## config.mk

```make
export PLATFORM = asap7
export DESIGN_NAME = icache_ctrl
export DESIGN_NICKNAME = d
export VERILOG_FILES = /design/src/rtl/icache_ctrl_pkg.sv /design/src/rtl/icache_pc_seq.sv /design/src/rtl/icache_ctrl.sv
export SDC_FILE = /design/constraint.sdc
export NUM_CORES = 1
export LEC_CHECK = 0
export ABC_AREA = 0
export ABC_CLOCK_PERIOD_IN_PS = 360
export BUFFER_PORTS_ARGS = -buffer_cell BUFx3_ASAP7_75t_R
export CORE_MARGIN = 1
export CORE_UTILIZATION = 33
export CORNER = WC
export CTS_BUF_LIST = BUFx8_ASAP7_75t_R
export CTS_CLUSTER_DIAMETER = 10
export DETAILED_ROUTE_END_ITERATION = 7
export PLACE_DENSITY = 0.79
export SLEW_MARGIN = 25
export SYNTH_ARGS = -nofsm -noshare
export SYNTH_HDL_FRONTEND = slang
export SYNTH_SLANG_ARGS = --single-unit
```

## constraint.sdc

```tcl
# times in ps, capacitances in fF
create_clock -name clk_i -period 360 [get_ports clk_i]
set_input_delay 0 -clock clk_i [delete_from_list [all_inputs] [get_ports clk_i]]
set_output_delay 0 -clock clk_i [all_outputs]
set_load 2 [all_outputs]
```

## src/rtl/icache_ctrl_pkg.sv

```systemverilog
// icache_ctrl_pkg: shared types and defaults for the instruction-memory
// sequencer.
//   - state_e    : controller state with its fixed 2-bit encoding, which is
//                  visible on state_o.
//   - *_DEF      : default address/data widths and the halt encoding.
package icache_ctrl_pkg;

  localparam int          ADDR_W_DEF    = 6;
  localparam int          DATA_W_DEF    = 32;
  localparam logic [31:0] HALT_INST_DEF = 32'hFFFF_FFFF;

  typedef enum logic [1:0] {
    ST_IDLE = 2'd0,
    ST_LOAD = 2'd1,
    ST_RUN  = 2'd2,
    ST_HALT = 2'd3
  } state_e;

endpackage

```

## src/rtl/icache_pc_seq.sv

```systemverilog
// icache_pc_seq: program-counter register and its next-PC mux.
//   clk_i, rst_i      : clock and synchronous active-high reset (pc -> 0)
//   clear_i           : load pc=0 (entry into RUN)
//   run_i             : controller is in RUN; outside RUN the pc holds
//   hold_i            : stall or halt word this cycle; pc holds
//   branch_i          : take branch_target_i instead of pc+1
//   branch_target_i   : redirect address
//   pc_o              : current program counter
module icache_pc_seq #(
  parameter int ADDR_W = 6
) (
  input  logic              clk_i,
  input  logic              rst_i,
  input  logic              clear_i,
  input  logic              run_i,
  input  logic              hold_i,
  input  logic              branch_i,
  input  logic [ADDR_W-1:0] branch_target_i,
  output logic [ADDR_W-1:0] pc_o
);

  logic [ADDR_W-1:0] pc_q, pc_d;

  always_comb begin
    pc_d = pc_q;
    if (clear_i)
      pc_d = '0;
    else if (run_i && !hold_i)
      // Increment wraps naturally at the address width (63 -> 0).
      pc_d = branch_i ? branch_target_i : pc_q + 1'b1;
  end

  always_ff @(posedge clk_i) begin
    if (rst_i) pc_q <= '0;
    else       pc_q <= pc_d;
  end

  assign pc_o = pc_q;

endmodule

```

## src/rtl/icache_ctrl.sv

```systemverilog
// icache_ctrl: arbitrates the 64x32 instruction memory between the program
// loader (writes) and instruction fetch (asynchronous reads), owns the PC and
// stops fetch when the halt word is read.
//   clk_i, rst_i                 : clock, synchronous active-high reset
//   load_valid_i/data_i/last_i   : loader stream; load_ready_o accepts it
//   wren_o, wraddr_o, wrdata_o   : memory write port
//   rdaddr_o, inst_i             : memory read port (same-cycle data)
//   start_i                      : begin execution at address 0
//   stall_i, branch_i, branch_target_i : PC control from the core
//   inst_o, inst_valid_o         : fetched word and its executable flag
//   pc_o, state_o, halted_o      : status
//   retired_o                    : retired-instruction count
// Optional feature: define ICACHE_CTRL_PERF_EN to build the saturating
// retired-instruction counter; otherwise retired_o is constant 0.
module icache_ctrl
  import icache_ctrl_pkg::*;
#(
  parameter int                ADDR_W    = ADDR_W_DEF,
  parameter int                DATA_W    = DATA_W_DEF,
  parameter logic [DATA_W-1:0] HALT_INST = DATA_W'(HALT_INST_DEF)
) (
  input  logic              clk_i,
  input  logic              rst_i,
  input  logic              load_valid_i,
  input  logic [DATA_W-1:0] load_data_i,
  input  logic              load_last_i,
  output logic              load_ready_o,
  output logic              wren_o,
  output logic [ADDR_W-1:0] wraddr_o,
  output logic [DATA_W-1:0] wrdata_o,
  output logic [ADDR_W-1:0] rdaddr_o,
  input  logic [DATA_W-1:0] inst_i,
  input  logic              start_i,
  input  logic              stall_i,
  input  logic              branch_i,
  input  logic [ADDR_W-1:0] branch_target_i,
  output logic [DATA_W-1:0] inst_o,
  output logic              inst_valid_o,
  output logic [ADDR_W-1:0] pc_o,
  output logic [1:0]        state_o,
  output logic              halted_o,
  output logic [15:0]       retired_o
);

  localparam logic [ADDR_W-1:0] PTR_LAST = '1;

  state_e            state_q, state_d;
  logic [ADDR_W-1:0] ptr_q, ptr_d;
  logic              start_run;
  logic              load_hs;
  logic              is_halt;
  logic [ADDR_W-1:0] pc;

  assign is_halt      = (inst_i == HALT_INST);
  assign load_ready_o = (state_q != ST_RUN);
  assign load_hs      = load_valid_i & load_ready_o;

  always_comb begin
    state_d   = state_q;
    ptr_d     = ptr_q;
    start_run = 1'b0;
    if (load_hs) begin
      // The top address is a forced last word: never wrap onto address 0.
      if (load_last_i || ptr_q == PTR_LAST) begin
        state_d = ST_IDLE;
        ptr_d   = '0;
      end else begin
        state_d = ST_LOAD;
        ptr_d   = ptr_q + 1'b1;
      end
    end else begin
      unique case (state_q)
        ST_IDLE, ST_HALT: if (start_i) begin
          state_d   = ST_RUN;
          start_run = 1'b1;
        end
        ST_RUN: if (!stall_i && is_halt) state_d = ST_HALT;
        default: ;
      endcase
    end
  end

  always_ff @(posedge clk_i) begin
    if (rst_i) begin
      state_q <= ST_IDLE;
      ptr_q   <= '0;
    end else begin
      state_q <= state_d;
      ptr_q   <= ptr_d;
    end
  end

  icache_pc_seq #(.ADDR_W(ADDR_W)) u_pc_seq (
    .clk_i           (clk_i),
    .rst_i           (rst_i),
    .clear_i         (start_run),
    .run_i           (state_q == ST_RUN),
    .hold_i          (stall_i | is_halt),
    .branch_i        (branch_i),
    .branch_target_i (branch_target_i),
    .pc_o            (pc)
  );

  assign wren_o       = load_hs;
  assign wraddr_o     = ptr_q;
  assign wrdata_o     = load_data_i;
  assign rdaddr_o     = pc;
  assign pc_o         = pc;
  assign inst_o       = inst_i;
  assign inst_valid_o = (state_q == ST_RUN) && !stall_i && !is_halt;
  assign state_o      = state_q;
  assign halted_o     = (state_q == ST_HALT);

`ifdef ICACHE_CTRL_PERF_EN
  logic [15:0] retired_q, retired_d;

  always_comb begin
    retired_d = retired_q;
    if (start_run)
      retired_d = '0;
    else if (inst_valid_o && retired_q != 16'hFFFF)
      retired_d = retired_q + 16'd1;
  end

  always_ff @(posedge clk_i) begin
    if (rst_i) retired_q <= '0;
    else       retired_q <= retired_d;
  end

  assign retired_o = retired_q;
`else
  assign retired_o = '0;
`endif

endmodule

```

==> flow_summary.toml, run 1 <==
[timing]
hold_ws_ps = 0.04093
setup_viol = 0
timing.setup.tns_ps = 0
slew_headroom = 0.7201
tightest_slew_ps = 89.57
grt_setup_unrepaired = "false"
slew_violations = 0
hold_viol_final = 0
post-route-min-period_ps = 352.0
post-route-period-util = 0.9778
layout_setup_ws_ps = 7.976
fmax_mhz = 2841
fin_skew_ps = 1.457

[synth]
ys_types = 31
synth.most_common_cell = "BUFx2"
ys_top_cells_by_area = "BUFx2 31%, DFFHQNx1 20%, AO21x1 5.6%"
seq_area_frac_synth = 0.2028
synth_ff_type = "DFFHQNx1"
post-synth-top-area-cell = "BUFx2"
async_flop_share = 0
synth_commonest_cells = "86 x BUFx2, 18 x INVx1, 14 x DFFHQNx1"
synth_top_area_frac = 0.3114
synth.avg_cell_area_um2 = 0.09822
ys_ff_latch = 14
yosys_warnings = 1
netlist_instances = 205
syn_area_um2 = 20.14

[power_and_ir_drop]
cellLeakagePower_nw = 376.1
power_uw = 124.1
p_per_area_mw_per_mm2 = 4717
ir_drop_v = 0.001261

[detailed_routing]
vias = 1742
routed_wirelength_um = 509
detailedRoute.firstIterationViolations = 29
drc = 0
viasPerCell = 5.693
firstDrtPassIters = 4
wl_per_cell_um = 1.663
antenna_left = 0

[clock_network]
cts_sinks = 14
cts_hold_buf = 6
clockBufferDepth = 2
clock-root-buffer = "BUFx8"
postCtsSetupRepairBufs = 0
clk_latency_ps = 61
htreeDepth = 1
ctsResizeCount = 0
cts.clk_slew.worst_paths_ps = 19
numCtsBuffers = 3
cts_tree = "done"

[finish]
final_nets = 328
fill_cells = 315
fin_cells = 306
final_core_util = 0.4474
area_delta_synth_final_pct = 30.63
drive_above_1_share = 0.5840
seq_area_um2 = 4.082
num_antenna_cells = 0
multi_input_area_um2 = 8.354
finish.instance_area_um2 = 26.30

[worst_setup_path]
critPathMaxFanout = 2
endpoint_kind = "flop"
cp-start-kind = "flop"
crit_type = "reg2reg"
cp.arrival_ps = 408
critPathRequiredTime_ps = 416

[placement]
place_area_um2 = 25.17
dp_slack_ps = 7.579
gp_congestion = 0.5964
io_buffers = 100
dp.final_hpwl_um = 452.1
dp_cells = 296

[floorplan]
dieWidth_um = 9.811
rows = 28
die_h_um = 9.811
start_util = 0.3425
die_area_um2 = 96.26
core_area_um2 = 58.79
ios = 181

[global_route]
first_global_vias = 1815
grtUsageTotal = 0.06260
grt_pass1_wl_um = 783
gr-total-overflow = 0
grt_max_degree = 9

[flow_run]
drv_cap = 0

[run_status]
run_status = "finished, final reports clean"

[hold_path]
hp-class = "in2out"
[cell usage in the layout, fill, tap and decap left out, types with 2 or more instances in the layout]
| cell | n |
|---|---|
| AND2x2 | 7 |
| AND3x1 | 4 |
| AND4x1 | 5 |
| AND5x1 | 4 |
| AO21x1 | 13 |
| AOI211x1 | 2 |
| AOI21x1 | 3 |
| BUFx2 | 16 |
| BUFx3 | 100 |
| BUFx8 | 4 |
| DFFHQNx1 | 14 |
| INVx1 | 18 |
| NAND2x1 | 3 |
| NOR2x1 | 7 |
| OA211x2 | 3 |
| OA21x2 | 7 |
| OAI21x1 | 2 |
| OR2x2 | 3 |
| OR3x1 | 4 |
| OR4x1 | 3 |
| OR5x1 | 2 |
| TIELOx1 | 16 |
| XNOR2x2 | 2 |
[logic make-up after synthesis]
| logic type | count (synthesis) | synth area share |
|---|---|---|
| xor gates and xnor gates | 3 | 0.02462 |
| other | 1 | 0.002172 |
| AOI/OAI and AO/OA | 33 | 0.1796 |
| DFF | 14 | 0.2028 |
| buffers and inverters | 110 | 0.3802 |
| and+or+nand+nor | 44 | 0.2107 |
[worst max-delay path: stages (launching register included)]
cell and delay [ps]:
DFFHQNx1 79, OR5x1 88, XNOR2x1 37, AND2x2 31
OR4x1 56, OA211x2 57
[report_power, final]
part / switching (mW) / total, mW / internal, mW
combinational: 0.0195 / 0.0427 / 0.0229
sequential: 0.00128 / 0.0396 / 0.0383
clock: 0.0124 / 0.0418 / 0.0294
[path summary, 6_finish.rpt]
kind,startpoint,endpoint,slack (ps),depth (start not counted)
worst min register to register,wraddr_o[3]$_SDFFE_PP0P_,wraddr_o[3]$_SDFFE_PP0P_,110,2
worst min-delay path,load_data_i[16],wrdata_o[16],0.04,0
worst max-delay path,u_pc_seq.pc_o[4]$_SDFFE_PP0P_,u_pc_seq.pc_o[5]$_SDFFE_PP0P_,8,5
worst max register to register,u_pc_seq.pc_o[4]$_SDFFE_PP0P_,u_pc_seq.pc_o[5]$_SDFFE_PP0P_,8,5
[layout make-up]
class	count	area share
tie cells	16	0.02661
flip-flops and latches	14	0.1552
repair buffers	116	0.3769
multi-input cells	80	0.3176
clock buffers	4	0.02661
well taps	56	0.06208
inverters	20	0.03492
[sequential cells by signal, indices dropped and copies added, names as in the netlist]
name,count
u_pc_seq.pc_o,6
wraddr_o,6
state_o,2
[metal layers]
metal	share of wire	global-route usage	wire (um)	vias to the layer above
M7	0	0	0	-
M6	0.0079	0.007432	4	0
M5	0.094	0.03493	48	18
M4	0.17	0.05362	87	99
M3	0.43	0.1176	217	153
M2	0.30	0.09936	152	810
M1	-	-	-	662
Note: power is estimated with default switching activity, not from simulation.
==> run 2, diff against run 1 <==
--- a/config.mk
+++ b/config.mk
@@ -8,12 +8,14 @@
 export ABC_AREA = 0
 export ABC_CLOCK_PERIOD_IN_PS = 360
 export BUFFER_PORTS_ARGS = -buffer_cell BUFx3_ASAP7_75t_R
+export CORE_ASPECT_RATIO = 0.9
 export CORE_MARGIN = 1
 export CORE_UTILIZATION = 33
 export CORNER = WC
 export CTS_BUF_LIST = BUFx8_ASAP7_75t_R
 export CTS_CLUSTER_DIAMETER = 10
 export DETAILED_ROUTE_END_ITERATION = 7
+export MAX_ROUTING_LAYER = M5
 export PLACE_DENSITY = 0.79
 export SLEW_MARGIN = 25
 export SYNTH_ARGS = -nofsm -noshare
==> run 2 against run 1 <==
Effect of this change:
- the run now ends with hold timing unresolved
- clock skew is 0.16 ps higher
- utilization is 0.35 points lower
- global-route usage is 1.8 points higher
- design area is 0.33% higher
- worst hold slack worse by 1.1 ps
- sequential power hardly changed
- routed wire length is 1.8% lower
- fmax is 0.35% lower
- setup slack worse by 1.2 ps
- non-clock buffer count is 2 higher
- critical path depth stayed put
- largest power group unchanged
==> flow_summary.toml, run 2 (synthesized netlist as in run 1, its figures left out) <==
[placement]
gp_congestion = 0.6706
io_buffers = 100
place_area_um2 = 25.11
dp.final_hpwl_um = 438.3

[detailed_routing]
antenna_left = 0
wl_per_cell_um = 1.634
drc = 0
viasPerCell = 5.663
routed_wirelength_um = 500
vias = 1733
detailedRoute.firstIterationViolations = 22
firstDrtPassIters = 2

[worst_setup_path]
critPathMaxFanout = 2
critPathRequiredTime_ps = 417
crit_type = "reg2reg"
reg2reg_setup_slack_ps = 7
cp.arrival_ps = 410
endpoint_kind = "flop"
cp-start-kind = "flop"

[finish]
mostFrequentLayoutCells = "100 x BUFx3, 18 x INVx1, 18 x BUFx2"
seq_area_um2 = 4.082
finish.instance_area_um2 = 26.39
final_nets = 330
drive_above_1_share = 0.5873
area_delta_synth_final_pct = 31.06
fill_cells = 290
layout.cells.most_common = "BUFx3"
num_antenna_cells = 0
final_core_util = 0.4440
multi_input_area_um2 = 8.354

[global_route]
grtUsageTotal = 0.08104
grt_pass1_wl_um = 765
grt_max_degree = 9
first_global_vias = 1855
gr-total-overflow = 0

[timing]
grt_setup_unrepaired = "false"
fin_skew_ps = 1.612
tightest_slew_ps = 98.97
fmax_mhz = 2831
post-route-period-util = 0.9813
setup_viol = 0
hold_ws_ps = -1.033
hold_viol_final = 1
post-route-min-period_ps = 353.3
slew_headroom = 0.6907
slew_violations = 0

[clock_network]
clock-root-buffer = "BUFx8"
htreeDepth = 1
cts_tree = "done"
clk_latency_ps = 61
cts_sinks = 14
cts.clk_slew.worst_paths_ps = 19
clockBufferDepth = 2
numCtsBuffers = 3

[run_status]
run_status = "finished with violations"
failed_checks = "hold timing"

[floorplan]
ios = 181
start_util = 0.3387
rows = 27
die_area_um2 = 96.29
dieWidth_um = 10.23
core_area_um2 = 59.44
die_h_um = 9.410

[hold_path]
hp-class = "in2reg"

[flow_run]
drv_cap = 0

[power_and_ir_drop]
p_per_area_mw_per_mm2 = 4705
cellLeakagePower_nw = 379.9
power_uw = 124.2
ir_drop_v = 0.001171
## run 2: cell types whose count changed in the layout (fill, tap and decap cells not counted), sizes merged
cell and delta:
BUF +2
## run 2: cell type report
| cell class | count | share of cell area |
|---|---|---|
| Tie cell | 16 | 0.02652 |
| Timing Repair Buffer | 118 | 0.3812 |
| Clock buffer | 4 | 0.02652 |
| Inverter | 20 | 0.03481 |
| Sequential cell | 14 | 0.1547 |
| Multi-Input combinational cell | 80 | 0.3166 |
| Tap cell | 54 | 0.05967 |
## run 2: routing by layer
| layer | share of wire | wire length, um | global-route usage |
|---|---|---|---|
| M6 | 0 | 0 | - |
| M4 | 0.15 | 75 | 0.04361 |
| M5 | 0.080 | 40 | 0.03112 |
| M2 | 0.37 | 187 | 0.1267 |
| M7 | 0 | 0 | - |
| M3 | 0.39 | 196 | 0.1078 |
## run 2: worst paths after layout
kind / startpoint / to / cells after the start
setup / recovery: u_pc_seq.pc_o[0]$_SDFFE_PP0P_ / u_pc_seq.pc_o[5]$_SDFFE_PP0P_ / 5
hold / removal: branch_target_i[2] / u_pc_seq.pc_o[2]$_SDFFE_PP0P_ / 4
setup reg to reg: u_pc_seq.pc_o[0]$_SDFFE_PP0P_ / u_pc_seq.pc_o[5]$_SDFFE_PP0P_ / 5
hold reg to reg: wraddr_o[3]$_SDFFE_PP0P_ / wraddr_o[3]$_SDFFE_PP0P_ / 2
## run 2: through the flow
stage / hold WS [ps] / setup slack [ps] / cells / TNS, ps
after floorplan: 19.18 / -27.94 / 220 / -44.67
after global placement: 0.04719 / 12.45 / 294 / 0
after detailed placement: 0.04719 / 6.277 / 294 / 0
after CTS: 0.04719 / 2.194 / 304 / 0
after global routing: 0.02380 / 0.3556 / 306 / 0
final: -1.033 / 6.732 / 306 / 0
## run 2: critical path: stages, from the launching register on
cell      delay, ps
DFFHQNx1         83
OR5x1            89
XNOR2x1          37
AND2x2           31
OR4x1            56
OA211x2          54
## run 2: repair_timing
| item | in CTS | in global routing |
|---|---|---|
| resized for setup | 0 | 0 |
| setup buffers | 0 | 2 |
| endpoints found under the setup margin | 0 | 2 |
| hold endpoints to repair | 7 | 0 |
| hold buffers | 6 | 0 |
## run 2: report_power, final
| part | internal (mW) | switching (mW) | leakage [nW] |
|---|---|---|---|
| clock | 0.0294 | 0.0123 | 13.2 |
| sequential | 0.0383 | 0.00123 | 36.1 |
| combinational | 0.0231 | 0.0195 | 331 |
| total | 0.0908 | 0.0330 | 380 |
==> run 3, diff against run 2 <==
--- a/config.mk
+++ b/config.mk
@@ -10,14 +10,16 @@
 export BUFFER_PORTS_ARGS = -buffer_cell BUFx3_ASAP7_75t_R
 export CORE_ASPECT_RATIO = 0.9
 export CORE_MARGIN = 1
-export CORE_UTILIZATION = 33
+export CORE_UTILIZATION = 34
 export CORNER = WC
 export CTS_BUF_LIST = BUFx8_ASAP7_75t_R
 export CTS_CLUSTER_DIAMETER = 10
 export DETAILED_ROUTE_END_ITERATION = 7
 export MAX_ROUTING_LAYER = M5
-export PLACE_DENSITY = 0.79
+export PLACE_DENSITY = 0.8
 export SLEW_MARGIN = 25
 export SYNTH_ARGS = -nofsm -noshare
 export SYNTH_HDL_FRONTEND = slang
+export SYNTH_HIERARCHICAL = 1
+export SYNTH_MINIMUM_KEEP_SIZE = 0
 export SYNTH_SLANG_ARGS = --single-unit
==> run 3 against run 2 <==
Effect of this change:
- the run now ends clean
- register-to-register slack better by 7 ps
- sequential power down 1%
- synthesized cell count up 4.4%
- critical path type unchanged
- worst hold slack better by 1.1 ps
- routed wire length up 15%
- area after synthesis up 3.0%
- fmax up 1.9%
- cell count up 5.6%
- first-iteration DRC count down 36%
- sequential share of layout area down 0.69 points
- highest routed layer unchanged
==> flow_summary.toml, run 3 <==
[worst_setup_path]
slowest_stage = "OR5x2"
cp.arrival_ps = 393
crit_type = "reg2reg"
reg2reg_setup_slack_ps = 13
cpLargestDelayFamily = "simple AND/OR/NAND/NOR gates"
critPathRequiredTime_ps = 406
crit_path_max_incr_delay_ps = 95
path_cells = "INVx4, AO21x1, OR5x2, AOI221x1, BUFx2"
endpoint_kind = "flop"
crit_start = "state_o[1]$_SDFFE_PP0P_"
r2r_start = "state_o[1]$_SDFFE_PP0P_"
r2r_cells = 5
critPathMaxFanout = 6
cp-start-kind = "flop"
r2r_end = "wraddr_o[4]$_SDFFE_PP0P_"
crit_buf_inv = 2

[synth]
synth_top_area_frac = 0.3092
yosys_warnings = 33
synth_commonest_cells = "88 x BUFx2, 21 x INVx1, 14 x DFFHQNx1"
ys_ff_latch = 14
ys_types = 33
synth.avg_cell_area_um2 = 0.09695
netlist_instances = 214
synth_ff_type = "DFFHQNx1"
async_flop_share = 0
synth.most_common_cell = "BUFx2"
post-synth-top-area-cell = "BUFx2"
ys_top_cells_by_area = "BUFx2 31%, DFFHQNx1 20%, AO21x1 5.5%"
seq_area_frac_synth = 0.1968
syn_area_um2 = 20.75

[timing]
fin_skew_ps = 1.782
tightest_slew_ps = 84.59
slew_headroom = 0.7356
setup_viol = 0
hold_viol_final = 0
grt_setup_unrepaired = "false"
post-route-period-util = 0.9629
fmax_mhz = 2885
slew_violations = 0
layout_setup_ws_ps = 13.36
timing.setup.tns_ps = 0
post-route-min-period_ps = 346.6
hold_ws_ps = 0.04051

[floorplan]
ios = 181
dieWidth_um = 10.23
rows = 27
die_h_um = 9.411
die_area_um2 = 96.31
start_util = 0.3467
core_area_um2 = 59.84

[placement]
io_buffers = 100
dp_cells = 313
dp.final_hpwl_um = 509.4
gp_congestion = 0.6716
dp_slack_ps = -16.68

[global_route]
gr-total-overflow = 0
grtUsageTotal = 0.09387
grt_pass1_wl_um = 868
grt_max_degree = 11
first_global_vias = 1982

[detailed_routing]
wl_per_cell_um = 1.786
m3_length_um = 237
firstDrtPassIters = 3
wl_m4_um = 91
m2_length_um = 190
routed_wirelength_um = 577
antenna_left = 0
vias = 1879
drc = 0
detailedRoute.firstIterationViolations = 14
viasPerCell = 5.817

[power_and_ir_drop]
ir_drop_v = 0.001057
cellLeakagePower_nw = 388.9
p_per_area_mw_per_mm2 = 4536
power_uw = 125.3

[run_status]
run_status = "finished, final reports clean"

[clock_network]
clock-root-buffer = "BUFx8"
numCtsBuffers = 3
clk_latency_ps = 61
postCtsSetupRepairBufs = 0
htreeDepth = 1
cts_tree = "done"
cts_sinks = 14
cts.clk_slew.worst_paths_ps = 20
ctsResizeCount = 0
clockBufferDepth = 2
cts_hold_buf = 6

[finish]
mostFrequentLayoutCells = "100 x BUFx3, 28 x BUFx2, 20 x INVx1"
drive_above_1_share = 0.6059
area_delta_synth_final_pct = 33.17
num_antenna_cells = 0
final_nets = 347
fin_cells = 323
layout.cells.most_common = "BUFx3"

[hold_path]
whs_endpoint = "wrdata_o[6]"
min_from = "load_data_i[6]"
hp-class = "in2out"
whs_path_depth = 0

[flow_run]
drv_cap = 0
[run 3: cell count changes after synthesis, sizes merged, moves of 2 or more]
| cell | previous run | this run |
|---|---|---|
| AND4 | 5 | 7 |
| OR2 | 3 | 5 |
| NOR2 | 8 | 4 |
| XNOR2 | 3 | 1 |
| OA211 | 3 | 7 |
| INV | 20 | 23 |
| AOI211 | 2 | 0 |
| OR3 | 5 | 3 |
| BUF | 90 | 92 |
| AND2 | 7 | 3 |
| OAI21 | 2 | 4 |
| NAND2 | 3 | 9 |
[run 3: worst max path at each step]
stage,to,depth (start not counted)
4_1_cts,wraddr_o[4]$_SDFFE_PP0P_,5
5_1_grt,wraddr_o[4]$_SDFFE_PP0P_,5
3_3_place_gp,u_pc_seq/pc_o[0]$_SDFFE_PP0P_,9
6_report,wraddr_o[4]$_SDFFE_PP0P_,5
3_5_place_dp,u_pc_seq/pc_o[0]$_SDFFE_PP0P_,9
2_1_floorplan,u_pc_seq/pc_o[0]$_SDFFE_PP0P_,9
[run 3: layout make-up]
type / count / area, um2
fill: 292 / 32.21
tap: 54 / 1.575
sequential: 14 / 4.082
clock buffer: 4 / 0.6998
tie: 16 / 0.6998
inverter: 23 / 1.079
multi-input combinational: 84 / 8.704
timing repair buffer: 128 / 10.79
[run 3: stage by stage]
| stage | area, um2 | util |
|---|---|---|
| after floorplan | 21.49 | - |
| after global placement | 26.49 | 0.4427 |
| after detailed placement | 26.49 | 0.4427 |
| after CTS | 27.63 | 0.4617 |
| after global routing | 27.63 | 0.4617 |
| final | 27.63 | 0.4617 |
[run 3: cell families (layout without fill, tap and decap cells)]
group	count (synthesis)	in the layout	synth area share
buffers and inverters	115	155	0.3844
AND/OR/NAND/NOR	45	45	0.2101
AO/OA/AOI/OAI	38	38	0.1989
flip-flops	14	14	0.1968
other	1	16	0.002108
XOR/XNOR	1	1	0.007730
[run 3: per-layer routing]
layer / vias up / part of all wire / track usage
M4: 107 / 0.16 / 0.05102
M5: 0 / 0.10 / 0.04357
M1: 715 / - / -
M3: 162 / 0.41 / 0.1307
M2: 895 / 0.33 / 0.1326
M7: - / 0 / -
M6: 0 / 0 / -
[run 3: where the power goes]
| part | leakage (nW) | switching (mW) | internal, mW | total (mW) |
|---|---|---|---|---|
| sequential | 35.9 | 0.00108 | 0.0379 | 0.0391 |
| clock | 13.2 | 0.0131 | 0.0294 | 0.0425 |
| combinational | 340 | 0.0201 | 0.0234 | 0.0438 |
